$ cat src/rtl/mem_if_pkg.sv
// Shared definitions for the data memory controller: bus widths, the value
// loaded on a timed-out read, and the controller FSM state type.
package mem_if_pkg;

    localparam int unsigned ADDR_W = 8;
    localparam int unsigned DATA_W = 8;

    localparam logic [DATA_W-1:0] BUS_ERR_DATA = 8'hFF;

    typedef enum logic [1:0] {
        IDLE = 2'd0,
        REQ  = 2'd1,
        DONE = 2'd2
    } mem_state_t;

endpackage

$ cat src/rtl/data_mem_controller_if.sv
// Bundle of core-side and memory-side signals of the data memory controller.
//   slave  : controller view (core requests + memory ack/data in; stall,
//            load result, errors and memory request out)
//   master : environment view (core and external memory), directions reversed
interface data_mem_controller_if;
    import mem_if_pkg::*;

    // core side
    logic              MemRead;
    logic              MemWrite;
    logic [ADDR_W-1:0] Addr;
    logic [DATA_W-1:0] WriteData;
    logic [DATA_W-1:0] DataMemOut;
    logic              MemStall;
    logic              BusErr;
    logic              ProtoErr;

    // memory side
    logic              MemReq;
    logic              MemWe;
    logic [ADDR_W-1:0] MemAddr;
    logic [DATA_W-1:0] MemWData;
    logic              MemAck;
    logic [DATA_W-1:0] MemRData;

    modport slave (
        input  MemRead, MemWrite, Addr, WriteData, MemAck, MemRData,
        output DataMemOut, MemStall, BusErr, ProtoErr,
               MemReq, MemWe, MemAddr, MemWData
    );

    modport master (
        output MemRead, MemWrite, Addr, WriteData, MemAck, MemRData,
        input  DataMemOut, MemStall, BusErr, ProtoErr,
               MemReq, MemWe, MemAddr, MemWData
    );

endinterface

$ cat src/rtl/mem_timeout_counter.sv
// Counts cycles spent waiting for a memory acknowledge.
//   clk, rst : clock, asynchronous active-high reset
//   clear    : restart the count from zero
//   enable   : count this cycle (saturates at 8'hFF)
//   expired  : current cycle is the TIMEOUT-th counted cycle (or later)
module mem_timeout_counter #(
    parameter int unsigned TIMEOUT = 15
) (
    input  logic clk,
    input  logic rst,
    input  logic clear,
    input  logic enable,
    output logic expired
);

    // count holds the number of already-completed wait cycles, so the
    // TIMEOUT-th wait cycle is the one where count == TIMEOUT-1.
    localparam logic [7:0] LIMIT = 8'(TIMEOUT - 1);

    logic [7:0] count;

    always_ff @(posedge clk or posedge rst) begin
        if (rst) begin
            count <= '0;
        end else if (clear) begin
            count <= '0;
        end else if (enable && (count != '1)) begin
            count <= count + 8'd1;
        end
    end

    assign expired = (count >= LIMIT);

endmodule

$ cat src/rtl/data_mem_controller.sv
// Load/store controller between the core memory stage and a handshaked data
// memory. Stalls the core while an access is in flight, registers load data
// for write-back, and flags timeouts (BusErr) and read+write requests
// (ProtoErr).
//   CLK, Reset : clock, asynchronous active-high reset
//   bus        : data_mem_controller_if.slave (core and memory signals)
module data_mem_controller
    import mem_if_pkg::*;
#(
    parameter int unsigned TIMEOUT = 15
) (
    input  logic                  CLK,
    input  logic                  Reset,
    data_mem_controller_if.slave  bus
);

    mem_state_t state, state_next;

    logic              start;
    logic              both_req;
    logic              expired;
    logic              finish;
    logic              op_we_q;
    logic [ADDR_W-1:0] addr_q;
    logic [DATA_W-1:0] wdata_q;
    logic [DATA_W-1:0] rdata_q;
    logic              bus_err_q;
    logic              proto_err_q;

    assign start    = (state == IDLE) && (bus.MemRead ^ bus.MemWrite);
    assign both_req = (state == IDLE) && bus.MemRead && bus.MemWrite;
    // Ack wins over expiry when both land in the last wait cycle.
    assign finish   = (state == REQ) && (bus.MemAck || expired);

    mem_timeout_counter #(
        .TIMEOUT (TIMEOUT)
    ) u_timeout (
        .clk     (CLK),
        .rst     (Reset),
        .clear   (state == IDLE),
        .enable  (state == REQ),
        .expired (expired)
    );

    // state register
    always_ff @(posedge CLK or posedge Reset) begin
        if (Reset) begin
            state <= IDLE;
        end else begin
            state <= state_next;
        end
    end

    // next-state logic
    always_comb begin
        state_next = state;
        unique case (state)
            IDLE:    if (start)  state_next = REQ;
            REQ:     if (finish) state_next = DONE;
            DONE:    state_next = IDLE;
            default: state_next = IDLE;
        endcase
    end

    // outputs decoded from state; memory outputs are zero outside REQ
    always_comb begin
        bus.MemStall = 1'b0;
        bus.MemReq   = 1'b0;
        bus.MemWe    = 1'b0;
        bus.MemAddr  = '0;
        bus.MemWData = '0;
        unique case (state)
            IDLE: bus.MemStall = start;
            REQ: begin
                bus.MemStall = 1'b1;
                bus.MemReq   = 1'b1;
                bus.MemWe    = op_we_q;
                bus.MemAddr  = addr_q;
                bus.MemWData = wdata_q;
            end
            default: ;
        endcase
    end

    // request latch, load result and error pulses
    always_ff @(posedge CLK or posedge Reset) begin
        if (Reset) begin
            op_we_q     <= 1'b0;
            addr_q      <= '0;
            wdata_q     <= '0;
            rdata_q     <= '0;
            bus_err_q   <= 1'b0;
            proto_err_q <= 1'b0;
        end else begin
            if (start) begin
                op_we_q <= bus.MemWrite;
                addr_q  <= bus.Addr;
                wdata_q <= bus.WriteData;
            end
            if (finish && !op_we_q) begin
                rdata_q <= bus.MemAck ? bus.MemRData : BUS_ERR_DATA;
            end
            bus_err_q   <= finish && !bus.MemAck;
            proto_err_q <= both_req;
        end
    end

    assign bus.DataMemOut = rdata_q;
    assign bus.BusErr     = bus_err_q;
    assign bus.ProtoErr   = proto_err_q;

endmodule

$ cat src/flat_wrapper.sv
// flat-port wrapper written by rule: the top's interface ports become plain ports
module data_mem_controller_flat import mem_if_pkg::*;
#(
    parameter int unsigned TIMEOUT = 15
)
  (CLK, Reset, bus_MemRead, bus_MemWrite, bus_Addr, bus_WriteData, bus_MemAck, bus_MemRData, bus_DataMemOut, bus_MemStall, bus_BusErr, bus_ProtoErr, bus_MemReq, bus_MemWe, bus_MemAddr, bus_MemWData);
  data_mem_controller_if bus_i ();
  input  logic CLK;
  input  logic Reset;
  input wire logic [$bits(bus_i.MemRead)-1:0] bus_MemRead;
  input wire logic [$bits(bus_i.MemWrite)-1:0] bus_MemWrite;
  input wire logic [$bits(bus_i.Addr)-1:0] bus_Addr;
  input wire logic [$bits(bus_i.WriteData)-1:0] bus_WriteData;
  input wire logic [$bits(bus_i.MemAck)-1:0] bus_MemAck;
  input wire logic [$bits(bus_i.MemRData)-1:0] bus_MemRData;
  output wire logic [$bits(bus_i.DataMemOut)-1:0] bus_DataMemOut;
  output wire logic [$bits(bus_i.MemStall)-1:0] bus_MemStall;
  output wire logic [$bits(bus_i.BusErr)-1:0] bus_BusErr;
  output wire logic [$bits(bus_i.ProtoErr)-1:0] bus_ProtoErr;
  output wire logic [$bits(bus_i.MemReq)-1:0] bus_MemReq;
  output wire logic [$bits(bus_i.MemWe)-1:0] bus_MemWe;
  output wire logic [$bits(bus_i.MemAddr)-1:0] bus_MemAddr;
  output wire logic [$bits(bus_i.MemWData)-1:0] bus_MemWData;
  assign bus_i.MemRead = bus_MemRead;
  assign bus_i.MemWrite = bus_MemWrite;
  assign bus_i.Addr = bus_Addr;
  assign bus_i.WriteData = bus_WriteData;
  assign bus_i.MemAck = bus_MemAck;
  assign bus_i.MemRData = bus_MemRData;
  assign bus_DataMemOut = bus_i.DataMemOut;
  assign bus_MemStall = bus_i.MemStall;
  assign bus_BusErr = bus_i.BusErr;
  assign bus_ProtoErr = bus_i.ProtoErr;
  assign bus_MemReq = bus_i.MemReq;
  assign bus_MemWe = bus_i.MemWe;
  assign bus_MemAddr = bus_i.MemAddr;
  assign bus_MemWData = bus_i.MemWData;
  data_mem_controller #(.TIMEOUT(TIMEOUT)) u_core (.CLK(CLK), .Reset(Reset), .bus(bus_i));
endmodule
$ cat config.mk
export PLATFORM = asap7
export DESIGN_NAME = data_mem_controller_flat
export DESIGN_NICKNAME = d
export VERILOG_FILES = /design/src/rtl/mem_if_pkg.sv /design/src/rtl/data_mem_controller_if.sv /design/src/rtl/mem_timeout_counter.sv /design/src/rtl/data_mem_controller.sv /design/src/flat_wrapper.sv
export SDC_FILE = /design/constraint.sdc
export NUM_CORES = 1
export LEC_CHECK = 0
export BUFFER_PORTS_ARGS = -buffer_cell BUFx2_ASAP7_75t_R
export CORE_MARGIN = 2.5
export CORE_UTILIZATION = 25
export CORNER = BC
export CTS_CLUSTER_DIAMETER = 25
export DETAILED_ROUTE_END_ITERATION = 10
export HOLD_SLACK_MARGIN = 6.0
export PLACE_DENSITY = 0.43
export SETUP_SLACK_MARGIN = 20.0
export SLEW_MARGIN = 20
export SYNTH_ARGS = -nofsm -noshare
export SYNTH_HDL_FRONTEND = slang
export SYNTH_SLANG_ARGS = --single-unit
$ cat constraint.sdc
# times in ps, capacitances in fF
create_clock -name CLK -period 200 [get_ports CLK]
set_input_delay 40 -clock CLK [delete_from_list [all_inputs] [get_ports CLK]]
set_output_delay 40 -clock CLK [all_outputs]
set_load 1 [all_outputs]
==> results of run 1 <==
## routing by layer
metal	share of wire, %	vias up	wire length, um
M1	-	755	-
M2	37	1038	246
M3	43	86	286
M4	12	36	78
M5	8.1	0	54
M6	0	0	0
M7	0	-	0
## synth_stat cells, drive strengths merged
cell type and count:
TIEHI 1, AOI22 8, AO22 1, NAND2 20
OR3 6, INV 32, XOR2 1, AND3 8
AOI21 4, OA21 19, NOR2 19, AND2 1
OAI21 5, OR4 2, DFFASRHQN 37, OA31 1
AND4 1, BUF 8, AO21 5, OR2 1
## metrics by stage
stage                     instances  hold slack, ps  util, %
after floorplan                 216            38.8        -
after global placement          344            40.5     33.6
after detailed placement        344            40.3     33.6
after CTS                       361            7.31     35.6
after global routing            365            5.92     36.3
final                           365            8.91     36.3
## worst paths after layout
| path | cells after the start | end | slack (ps) | startpoint |
|---|---|---|---|---|
| worst max-delay path | 5 | bus_MemAddr[3] | 1 | u_core.state[0]$_DFFE_PP0P_ |
| worst min-delay path | 3 | u_core.bus.DataMemOut[2]$_DFFE_PP0P_ | 9 | bus_MemRData[2] |
| worst max register to register | 7 | u_core.u_timeout.count[0]$_DFFE_PP0P_ | 19 | u_core.state[1]$_DFFE_PP0P_ |
| worst min register to register | 1 | u_core.bus.DataMemOut[7]$_DFFE_PP0P_ | 40 | u_core.bus.DataMemOut[7]$_DFFE_PP0P_ |
| max in group asynchronous | 3 | u_core.u_timeout.count[3]$_DFFE_PP0P_ | 126 | Reset |
| min in group asynchronous | 2 | u_core.wdata_q[3]$_DFFE_PP0P_ | 17 | Reset |
## repair_timing
action                                 4_1_cts  5_1_grt
setup endpoints to repair                   27       41
cloned                                       2        1
endpoints found under the hold margin        0        2
hold buffers                                 0        2
resized for setup                           24       10
pin swaps                                    3        5
setup buffers                                8        1
## state kept, by name, indices dropped and copies added, names as in the netlist
register	cells
u_core.addr_q	8
u_core.bus.DataMemOut	8
u_core.u_timeout.count	8
u_core.wdata_q	8
u_core.state	2
u_core.bus.BusErr	1
u_core.bus.ProtoErr	1
u_core.op_we_q	1
## power groups by stage
| stage | clock (mW) | combinational [mW] | sequential (mW) |
|---|---|---|---|
| 2_1_floorplan | 0 | 0.439 | 0.517 |
| 3_3_place_gp | 0 | 0.602 | 0.528 |
| 3_5_place_dp | 0 | 0.604 | 0.525 |
| 4_1_cts | 0.170 | 0.695 | 0.519 |
| 5_1_grt | 0.178 | 0.749 | 0.527 |
| 6_report | 0.163 | 0.708 | 0.519 |
## cell type report
cell class	instances	area [sq um]	area share, %
flip-flops and latches	37	14.0	37.7
multi-input cells	102	10.7	28.8
repair buffers	76	6.58	17.7
well taps	74	2.16	5.79
tie cells	37	1.62	4.34
inverters	32	1.46	3.91
clock buffers	6	0.598	1.60
clock inverters	1	0.0729	0.196
## logic make-up after synthesis
| kind of cell | synth area share (%) |
|---|---|
| compound gates | 18.7 |
| xor+xnor | 0.599 |
| buf+inv | 8.28 |
| flops | 52.4 |
| other cells | 0.163 |
| simple gates | 19.9 |
## cell usage in the layout (no fill, tap or decap), drive strengths merged
cell type   n
NOR2       19
OR3         6
XOR2        1
NAND2      20
TIEHI      37
AOI21       4
OAI21       5
AO22        1
INV        33
OA31        1
OA21       19
AOI22       8
AO21        5
OR4         2
DFFASRHQN  37
AND2        1
AND3        8
AND4        1
OR2         1
BUF        82
## critical path: cells and delay by family, from the launching register on
kind / cells / cell delay [ps]
flip-flops: 1 / 50
AND/OR/NAND/NOR: 2 / 23
buffers and inverters: 3 / 46
==> results.json, run 1 <==
{
  "drive_gt1_share_pct": 41.9,
  "synth_area_leaders": "DFFASRHQNx1 (52%), OA21x2 (7.2%), NOR2x1 (6.2%)",
  "busiest_layer": "M2",
  "syn_area_sq_um": 26.8,
  "initial_core_util_pct": 26.1,
  "die_h_um": 15.3,
  "cp.arrival_ps": 159,
  "yosysWarningCount": 1,
  "grt_setup_unrepaired": "true",
  "routed-via-count": 1915,
  "wirelength_um": 667,
  "cts_tree": "built",
  "skew_ps": 2.83,
  "clk_latency_ps": 38,
  "die_area_sq_um": 236,
  "diodes": 0,
  "finalNetCount": 320,
  "synth_area_leader_cell": "DFFASRHQNx1",
  "htreeDepth": 2,
  "swShare_pct": 37.4,
  "cts_root_buffer": "BUFx2",
  "drt_iter0_markers": 52,
  "cp_slowest_cell": "DFFASRHQNx1",
  "via_per_inst": 5.25,
  "power_frac_comb_pct": 50.9,
  "syn_inst": 180,
  "end_kind": "primary output",
  "setup-tns-final_ps": 0,
  "status": "finished, final reports clean",
  "fin_area_sq_um": 37.3,
  "synth_top_area_share_pct": 52.4,
  "place_hpwl_um": 496,
  "ios": 58,
  "grt.m4_usage_pct": 2.23,
  "path_class": "reg2out",
  "final_hold_viol_count": 0,
  "setup_viol_count_final": 0,
  "clkPwrFrac_pct": 11.7,
  "synth_cell_types": 27,
  "required_ps": 160,
  "track_usage_pct": 3.39,
  "worstMarginPinSlew_ps": 95.4,
  "crit_chain": "INVx2 > NAND2x2 > BUFx6f > NOR2x1 > BUFx3",
  "fmax_mhz": 5030,
  "overflow": 0,
  "syn_to_final_growth_pct": 39.2,
  "max_cap_viol_count": 0,
  "pre_cts_ws_ps": 17.5,
  "p_int_uw": 871,
  "die_w_um": 15.3,
  "worst_slack_ps": 1.35,
  "p_sw_uw": 520,
  "avgSynthCellArea_sq_um": 0.149,
  "min_period_ps": 199,
  "firstDrtPassIters": 4,
  "gr-usage-m2_pct": 6.57,
  "finalCritPeriodShare_pct": 99.3,
  "coreArea_sq_um": 102,
  "ir_drop_uv": 6920,
  "slowest_delay_ps": 50,
  "first_global_vias": 1798,
  "post-route-drc-count": 0,
  "crit_path_start_kind": "flip-flop",
  "m3_usage_pct": 5.92,
  "placementRows": 37,
  "seqPwrFrac_pct": 37.3,
  "grt_max_degree": 28,
  "p_total_mw": 1.39,
  "ys_seq_area_share_pct": 52.4,
  "drv_slew": 0,
  "max-slew-margin-rel_pct": 70.2,
  "hold_path_class": "in2reg",
  "ant_nets": 0,
  "io_buffers": 57,
  "grt_pass1_wl_um": 986,
  "cts_sinks": 37,
  "leakage_nw": 18.5,
  "numCtsBuffers": 5,
  "postPlaceCellArea_sq_um": 34.5,
  "cts.path.max_buffers": 2,
  "ys_ff_latch": 37,
  "clk_pin_slew_worst_paths_ps": 26,
  "crit_fanout": 9,
  "wire_per_inst_um": 1.83,
  "gp_congestion": 0.536,
  "fillers": 524,
  "cellPowerDensity_nw_per_um2": 37300
}
(Power assumes the default switching activity.)
==> run 2: changes to the inputs <==
Settings changed: CORE_ASPECT_RATIO set to 1.2, PLACE_DENSITY 0.43 to 0.44, REMOVE_ABC_BUFFERS set to 1.
Clock period 200 ps to 180 ps, I/O delays scaled along.
==> results.json, run 2 (same netlist as run 1, synthesis figures left out) <==
{
  "status": "finished with violations",
  "violations": "setup timing",
  "ant_nets": 0,
  "routed-via-count": 2001,
  "worst_slack_ps": -19.4,
  "diodes": 0,
  "firstDrtPassIters": 4,
  "grt_setup_unrepaired": "true",
  "clkPwrFrac_pct": 14.3,
  "via_per_inst": 4.99,
  "drive_gt1_share_pct": 46.4,
  "setup_viol_count_final": 19,
  "cts_tree": "built",
  "crit-reg2reg-launch": "u_core.state[1]$_DFFE_PP0P_",
  "clk_pin_slew_worst_paths_ps": 18,
  "ios": 58,
  "ff2ff_setup_slack_ps": 10,
  "fillers": 563,
  "cp.depth": 5,
  "die_area_sq_um": 236,
  "post-route-drc-count": 0,
  "postPlaceCellArea_sq_um": 35.2,
  "wirelength_um": 668,
  "end_kind": "primary output",
  "swShare_pct": 36.6,
  "min_period_ps": 199,
  "track_usage_pct": 3.43,
  "worstRegToRegCells": 6,
  "wire_per_inst_um": 1.67,
  "initial_core_util_pct": 25.7,
  "coreArea_sq_um": 104,
  "p_sw_uw": 595,
  "cp.arrival_ps": 163,
  "gr-usage-m2_pct": 6.53,
  "final_core_utilization_pct": 38.2,
  "leakage_nw": 20.1,
  "layout_common_cells": "BUFx2 (68), DFFASRHQNx1 (37), TIEHIx1 (37), INVx1 (30), BUFx3 (25)",
  "m3_usage_pct": 6.25,
  "io_buffers": 57,
  "max_cap_viol_count": 0,
  "seqPwrFrac_pct": 35.3,
  "cts_root_buffer": "BUFx4",
  "final_common_cell": "BUFx2",
  "htreeDepth": 2,
  "whs_ps": 8.39,
  "path_buf_inv": 2,
  "crit_fanout": 4,
  "final_hold_viol_count": 0,
  "p_total_mw": 1.63,
  "cts.path.max_buffers": 2,
  "overflow": 0,
  "gp_congestion": 0.538,
  "syn_to_final_growth_pct": 48.4,
  "ir_drop_uv": 7440,
  "placementRows": 41,
  "crit_chain": "BUFx3 > AND2x4 > NAND2x2 > NAND2x1 > BUFx3",
  "grt.m4_usage_pct": 2.87,
  "die_h_um": 16.3,
  "cellPowerDensity_nw_per_um2": 40900,
  "finalNetCount": 347,
  "cp_slowest_cell": "DFFASRHQNx1",
  "cts_sinks": 37,
  "drv_slew": 0,
  "p_int_mw": 1.03,
  "power_frac_comb_pct": 50.4,
  "r2r-end": "u_core.u_timeout.count[6]$_DFFE_PP0P_",
  "worstMarginPinSlew_ps": 87.1,
  "critPathLaunch": "u_core.state[1]$_DFFE_PP0P_",
  "finalCritPeriodShare_pct": 111,
  "die_w_um": 14.4,
  "grt_pass1_wl_um": 1030,
  "busiest_layer": "M2",
  "timing.critical_path.to": "bus_MemStall",
  "clk_latency_ps": 42,
  "first_global_vias": 1947,
  "path_common_cell": "BUFx3",
  "path_class": "reg2out",
  "skew_ps": 2.44,
  "required_ps": 144,
  "setup-tns-final_ps": -321,
  "crit_path_start_kind": "flip-flop",
  "max-slew-margin-rel_pct": 72.8,
  "fmax_mhz": 5020,
  "drt_iter0_markers": 34,
  "numCtsBuffers": 5,
  "slowest_delay_ps": 51,
  "path_delay_family": "flip-flops",
  "hold_path_class": "in2reg",
  "fin_area_sq_um": 39.7,
  "place_hpwl_um": 486,
  "grt_max_degree": 38
}
## run 2: cell count changes in the layout (fill, tap and decap cells not counted)
cell,previous run,this run
AND3x2,2,1
AND3x4,0,1
BUFx12f,1,0
BUFx2,50,68
BUFx3,22,25
BUFx4,0,5
BUFx4f,2,1
BUFx6f,6,9
INVx4,1,0
INVx5,0,2
NOR2x1,16,18
NOR2x2,3,1
## run 2: per-stage QoR
step / setup WS (ps) / cells
after detailed placement: 11.6 / 358
after floorplan: -49.0 / 208
after global routing: -26.2 / 401
after CTS: -22.1 / 399
final: -19.4 / 401
after global placement: 14.1 / 358
## run 2: worst min path at each step
stage | startpoint | to | cells past startpoint
after floorplan | bus_MemWrite | u_core.bus.ProtoErr$_DFF_PP0_ | 1
after global placement | u_core.bus.DataMemOut[5]$_DFFE_PP0P_ | u_core.bus.DataMemOut[5]$_DFFE_PP0P_ | 1
after detailed placement | u_core.bus.DataMemOut[7]$_DFFE_PP0P_ | u_core.bus.DataMemOut[7]$_DFFE_PP0P_ | 1
after CTS | bus_MemAck | u_core.bus.BusErr$_DFF_PP0_ | 3
after global routing | bus_MemWrite | u_core.op_we_q$_DFFE_PP0P_ | 2
final | bus_MemAck | u_core.bus.BusErr$_DFF_PP0_ | 3
## run 2: metal layers
| metal | vias up | share of wire, % | routed length [um] |
|---|---|---|---|
| M1 | 810 | - | - |
| M2 | 1067 | 38 | 253 |
| M3 | 94 | 44 | 297 |
| M4 | 30 | 13 | 87 |
| M5 | 0 | 4.3 | 29 |
| M6 | 0 | 0 | 0 |
| M7 | - | 0 | 0 |
## run 2: cell type report
cell class                 count  area, sq um  area share, %
tap                           82         2.39           6.02
clock buffer                   6        0.744           1.87
tie                           37         1.62           4.07
timing repair buffer         103         8.57           21.6
clock inverter                 2        0.204          0.514
sequential                    37         14.0           35.3
inverter                      32         1.44           3.63
multi-input combinational    102         10.7           27.0
## run 2: timing repair
item	CTS	global route
setup buffers	5	2
endpoints found under the setup margin	32	46
hold buffers	26	0
gates resized for setup	26	10
cloned	2	0
hold endpoints to repair	25	0
pin swaps	6	6
## run 2: worst min-delay path, delay by kind of cell
family / cells / cell delay [ps]
and+or+nand+nor: 1 / 11
buffers and inverters: 2 / 17
## run 2: power by group through the flow
stage	clock [mW]	combinational [mW]	sequential (mW)
2_1_floorplan	0	0.467	0.574
3_3_place_gp	0	0.705	0.579
3_5_place_dp	0	0.704	0.577
4_1_cts	0.238	0.800	0.572
5_1_grt	0.247	0.869	0.581
6_report	0.233	0.820	0.574
==> run 3: changes to the inputs <==
Settings changed: CTS_BUF_LIST set to BUFx8_ASAP7_75t_R BUFx16f_ASAP7_75t_R, GPL_TIMING_DRIVEN set to 0, REMOVE_ABC_BUFFERS 1 to unset.
==> results.json, run 3 (same netlist as run 1, synthesis figures left out) <==
{
  "pre_cts_ws_ps": -5.21,
  "postPlaceCellArea_sq_um": 35.3,
  "whs_ps": 10.4,
  "via_per_inst": 5.07,
  "wirelength_um": 689,
  "cts_tree": "built",
  "p_sw_uw": 714,
  "routed-via-count": 1992,
  "initial_core_util_pct": 25.7,
  "grt_setup_unrepaired": "true",
  "cts.path.max_buffers": 2,
  "io_buffers": 57,
  "drive_gt1_share_pct": 52.7,
  "grt_pass1_wl_um": 1050,
  "ios": 58,
  "clk_latency_ps": 36,
  "die_w_um": 14.4,
  "finalNetCount": 339,
  "worst_slack_ps": -17.8,
  "slowest_delay_ps": 49,
  "crit_chain": "BUFx3 > AND2x4 > NAND2x2 > BUFx6f > NAND2x2 > BUFx3",
  "leakage_nw": 25.0,
  "status": "finished with violations",
  "gp_congestion": 0.510,
  "p_int_mw": 1.26,
  "busiest_layer": "M3",
  "max_cap_viol_count": 0,
  "cp_slowest_cell": "DFFASRHQNx1",
  "cts_sinks": 37,
  "drt_iter0_markers": 28,
  "ant_nets": 0,
  "worstMarginPinSlew_ps": 95.3,
  "grt_max_degree": 38,
  "critPathLaunch": "u_core.state[1]$_DFFE_PP0P_",
  "end_kind": "primary output",
  "hold_path_class": "in2reg",
  "finalCritPeriodShare_pct": 110,
  "wire_per_inst_um": 1.75,
  "cts_root_buffer": "BUFx8",
  "fmax_mhz": 5050,
  "crit-reg2reg-launch": "u_core.state[0]$_DFFE_PP0P_",
  "cp.arrival_ps": 162,
  "layout_common_cells": "BUFx2 (39), DFFASRHQNx1 (37), TIEHIx1 (37), INVx1 (30), BUFx3 (30)",
  "coreArea_sq_um": 104,
  "fin_area_sq_um": 43.0,
  "die_h_um": 16.3,
  "p_total_mw": 1.98,
  "clkPwrFrac_pct": 12.6,
  "skew_ps": 1.64,
  "swShare_pct": 36.1,
  "track_usage_pct": 3.60,
  "setup_viol_count_final": 26,
  "min_period_ps": 198,
  "gr-usage-m2_pct": 6.70,
  "clk_pin_slew_worst_paths_ps": 12,
  "power_frac_comb_pct": 56.6,
  "cellPowerDensity_nw_per_um2": 46100,
  "path_class": "reg2out",
  "final_hold_viol_count": 0,
  "final_common_cell": "BUFx2",
  "syn_to_final_growth_pct": 60.5,
  "seqPwrFrac_pct": 30.7,
  "diodes": 0,
  "placementRows": 41,
  "place_hpwl_um": 492,
  "numCtsBuffers": 5,
  "crit_path_start_kind": "flip-flop",
  "max-slew-margin-rel_pct": 70.2,
  "post-route-drc-count": 0,
  "required_ps": 144,
  "fillers": 547,
  "grt.m4_usage_pct": 2.40,
  "m3_usage_pct": 6.73,
  "htreeDepth": 2,
  "firstDrtPassIters": 2,
  "crit_fanout": 2,
  "violations": "setup timing",
  "ir_drop_uv": 8320,
  "overflow": 0,
  "drv_slew": 0,
  "min_from": "bus_MemRData[4]",
  "first_global_vias": 1901,
  "die_area_sq_um": 236
}
[run 3: cell types whose count changed in the layout (fill, tap and decap cells not counted), moves of 5 or more]
cell and delta:
BUFx12f +8, BUFx2 -29, BUFx3 +5, BUFx4 -5
BUFx6f +8, BUFx8 +5, NAND2x1 -13, NAND2x2 +13
NOR2x1 -13, NOR2x2 +13
[run 3: layout make-up]
class / count / area [sq um] / share of cell area, %
sequential: 37 / 14.0 / 32.6
multi-input combinational: 102 / 12.1 / 28.2
timing repair buffer: 87 / 8.73 / 20.3
tap: 82 / 2.39 / 5.56
tie: 37 / 1.62 / 3.77
buffer: 8 / 1.52 / 3.53
inverter: 32 / 1.49 / 3.46
clock buffer: 5 / 0.875 / 2.04
clock inverter: 3 / 0.204 / 0.475
[run 3: worst paths after layout]
check	to	slack (ps)	cells past startpoint
worst min-delay path	u_core.bus.DataMemOut[4]$_DFFE_PP0P_	10	3
worst min register to register	u_core.bus.DataMemOut[4]$_DFFE_PP0P_	39	1
min in group asynchronous	u_core.wdata_q[3]$_DFFE_PP0P_	19	2
worst max-delay path	bus_MemStall	-18	6
worst max register to register	u_core.bus.DataMemOut[6]$_DFFE_PP0P_	-2	9
max in group asynchronous	u_core.u_timeout.count[6]$_DFFE_PP0P_	100	3
[run 3: metal layers]
metal	wire, um	up-vias
M1	-	794
M2	241	1072
M3	318	92
M4	83	34
M5	46	0
M6	0	0
M7	0	-
[run 3: worst max-delay path: cells and delay by family, from the launching register on]
kind	cells	cell delay, ps
and+or+nand+nor	3	30
buffers and inverters	3	45
DFF	1	49
[run 3: what timing repair did]
item,in CTS,in global routing
gates resized for setup,53,30
cloned,2,1
endpoints found under the setup margin,50,50
setup buffers,17,8
pin swaps,10,10
hold buffers,0,0
[run 3: stage by stage]
step / cells / util (%) / setup TNS (ps)
floorplan: 216 / - / 0
global placement: 355 / 33.9 / -58.6
detailed placement: 355 / 33.9 / -47.2
CTS: 382 / 38.4 / -282
global route: 393 / 41.3 / -518
finish: 393 / 41.3 / -314
[run 3: power groups by stage]
stage               logic, mW  clock network, mW  registers (mW)
floorplan               0.516                  0           0.577
global placement        0.711                  0           0.586
detailed placement      0.711                  0           0.587
CTS                     0.971              0.256           0.590
global route             1.18              0.265           0.617
finish                   1.12              0.250           0.608
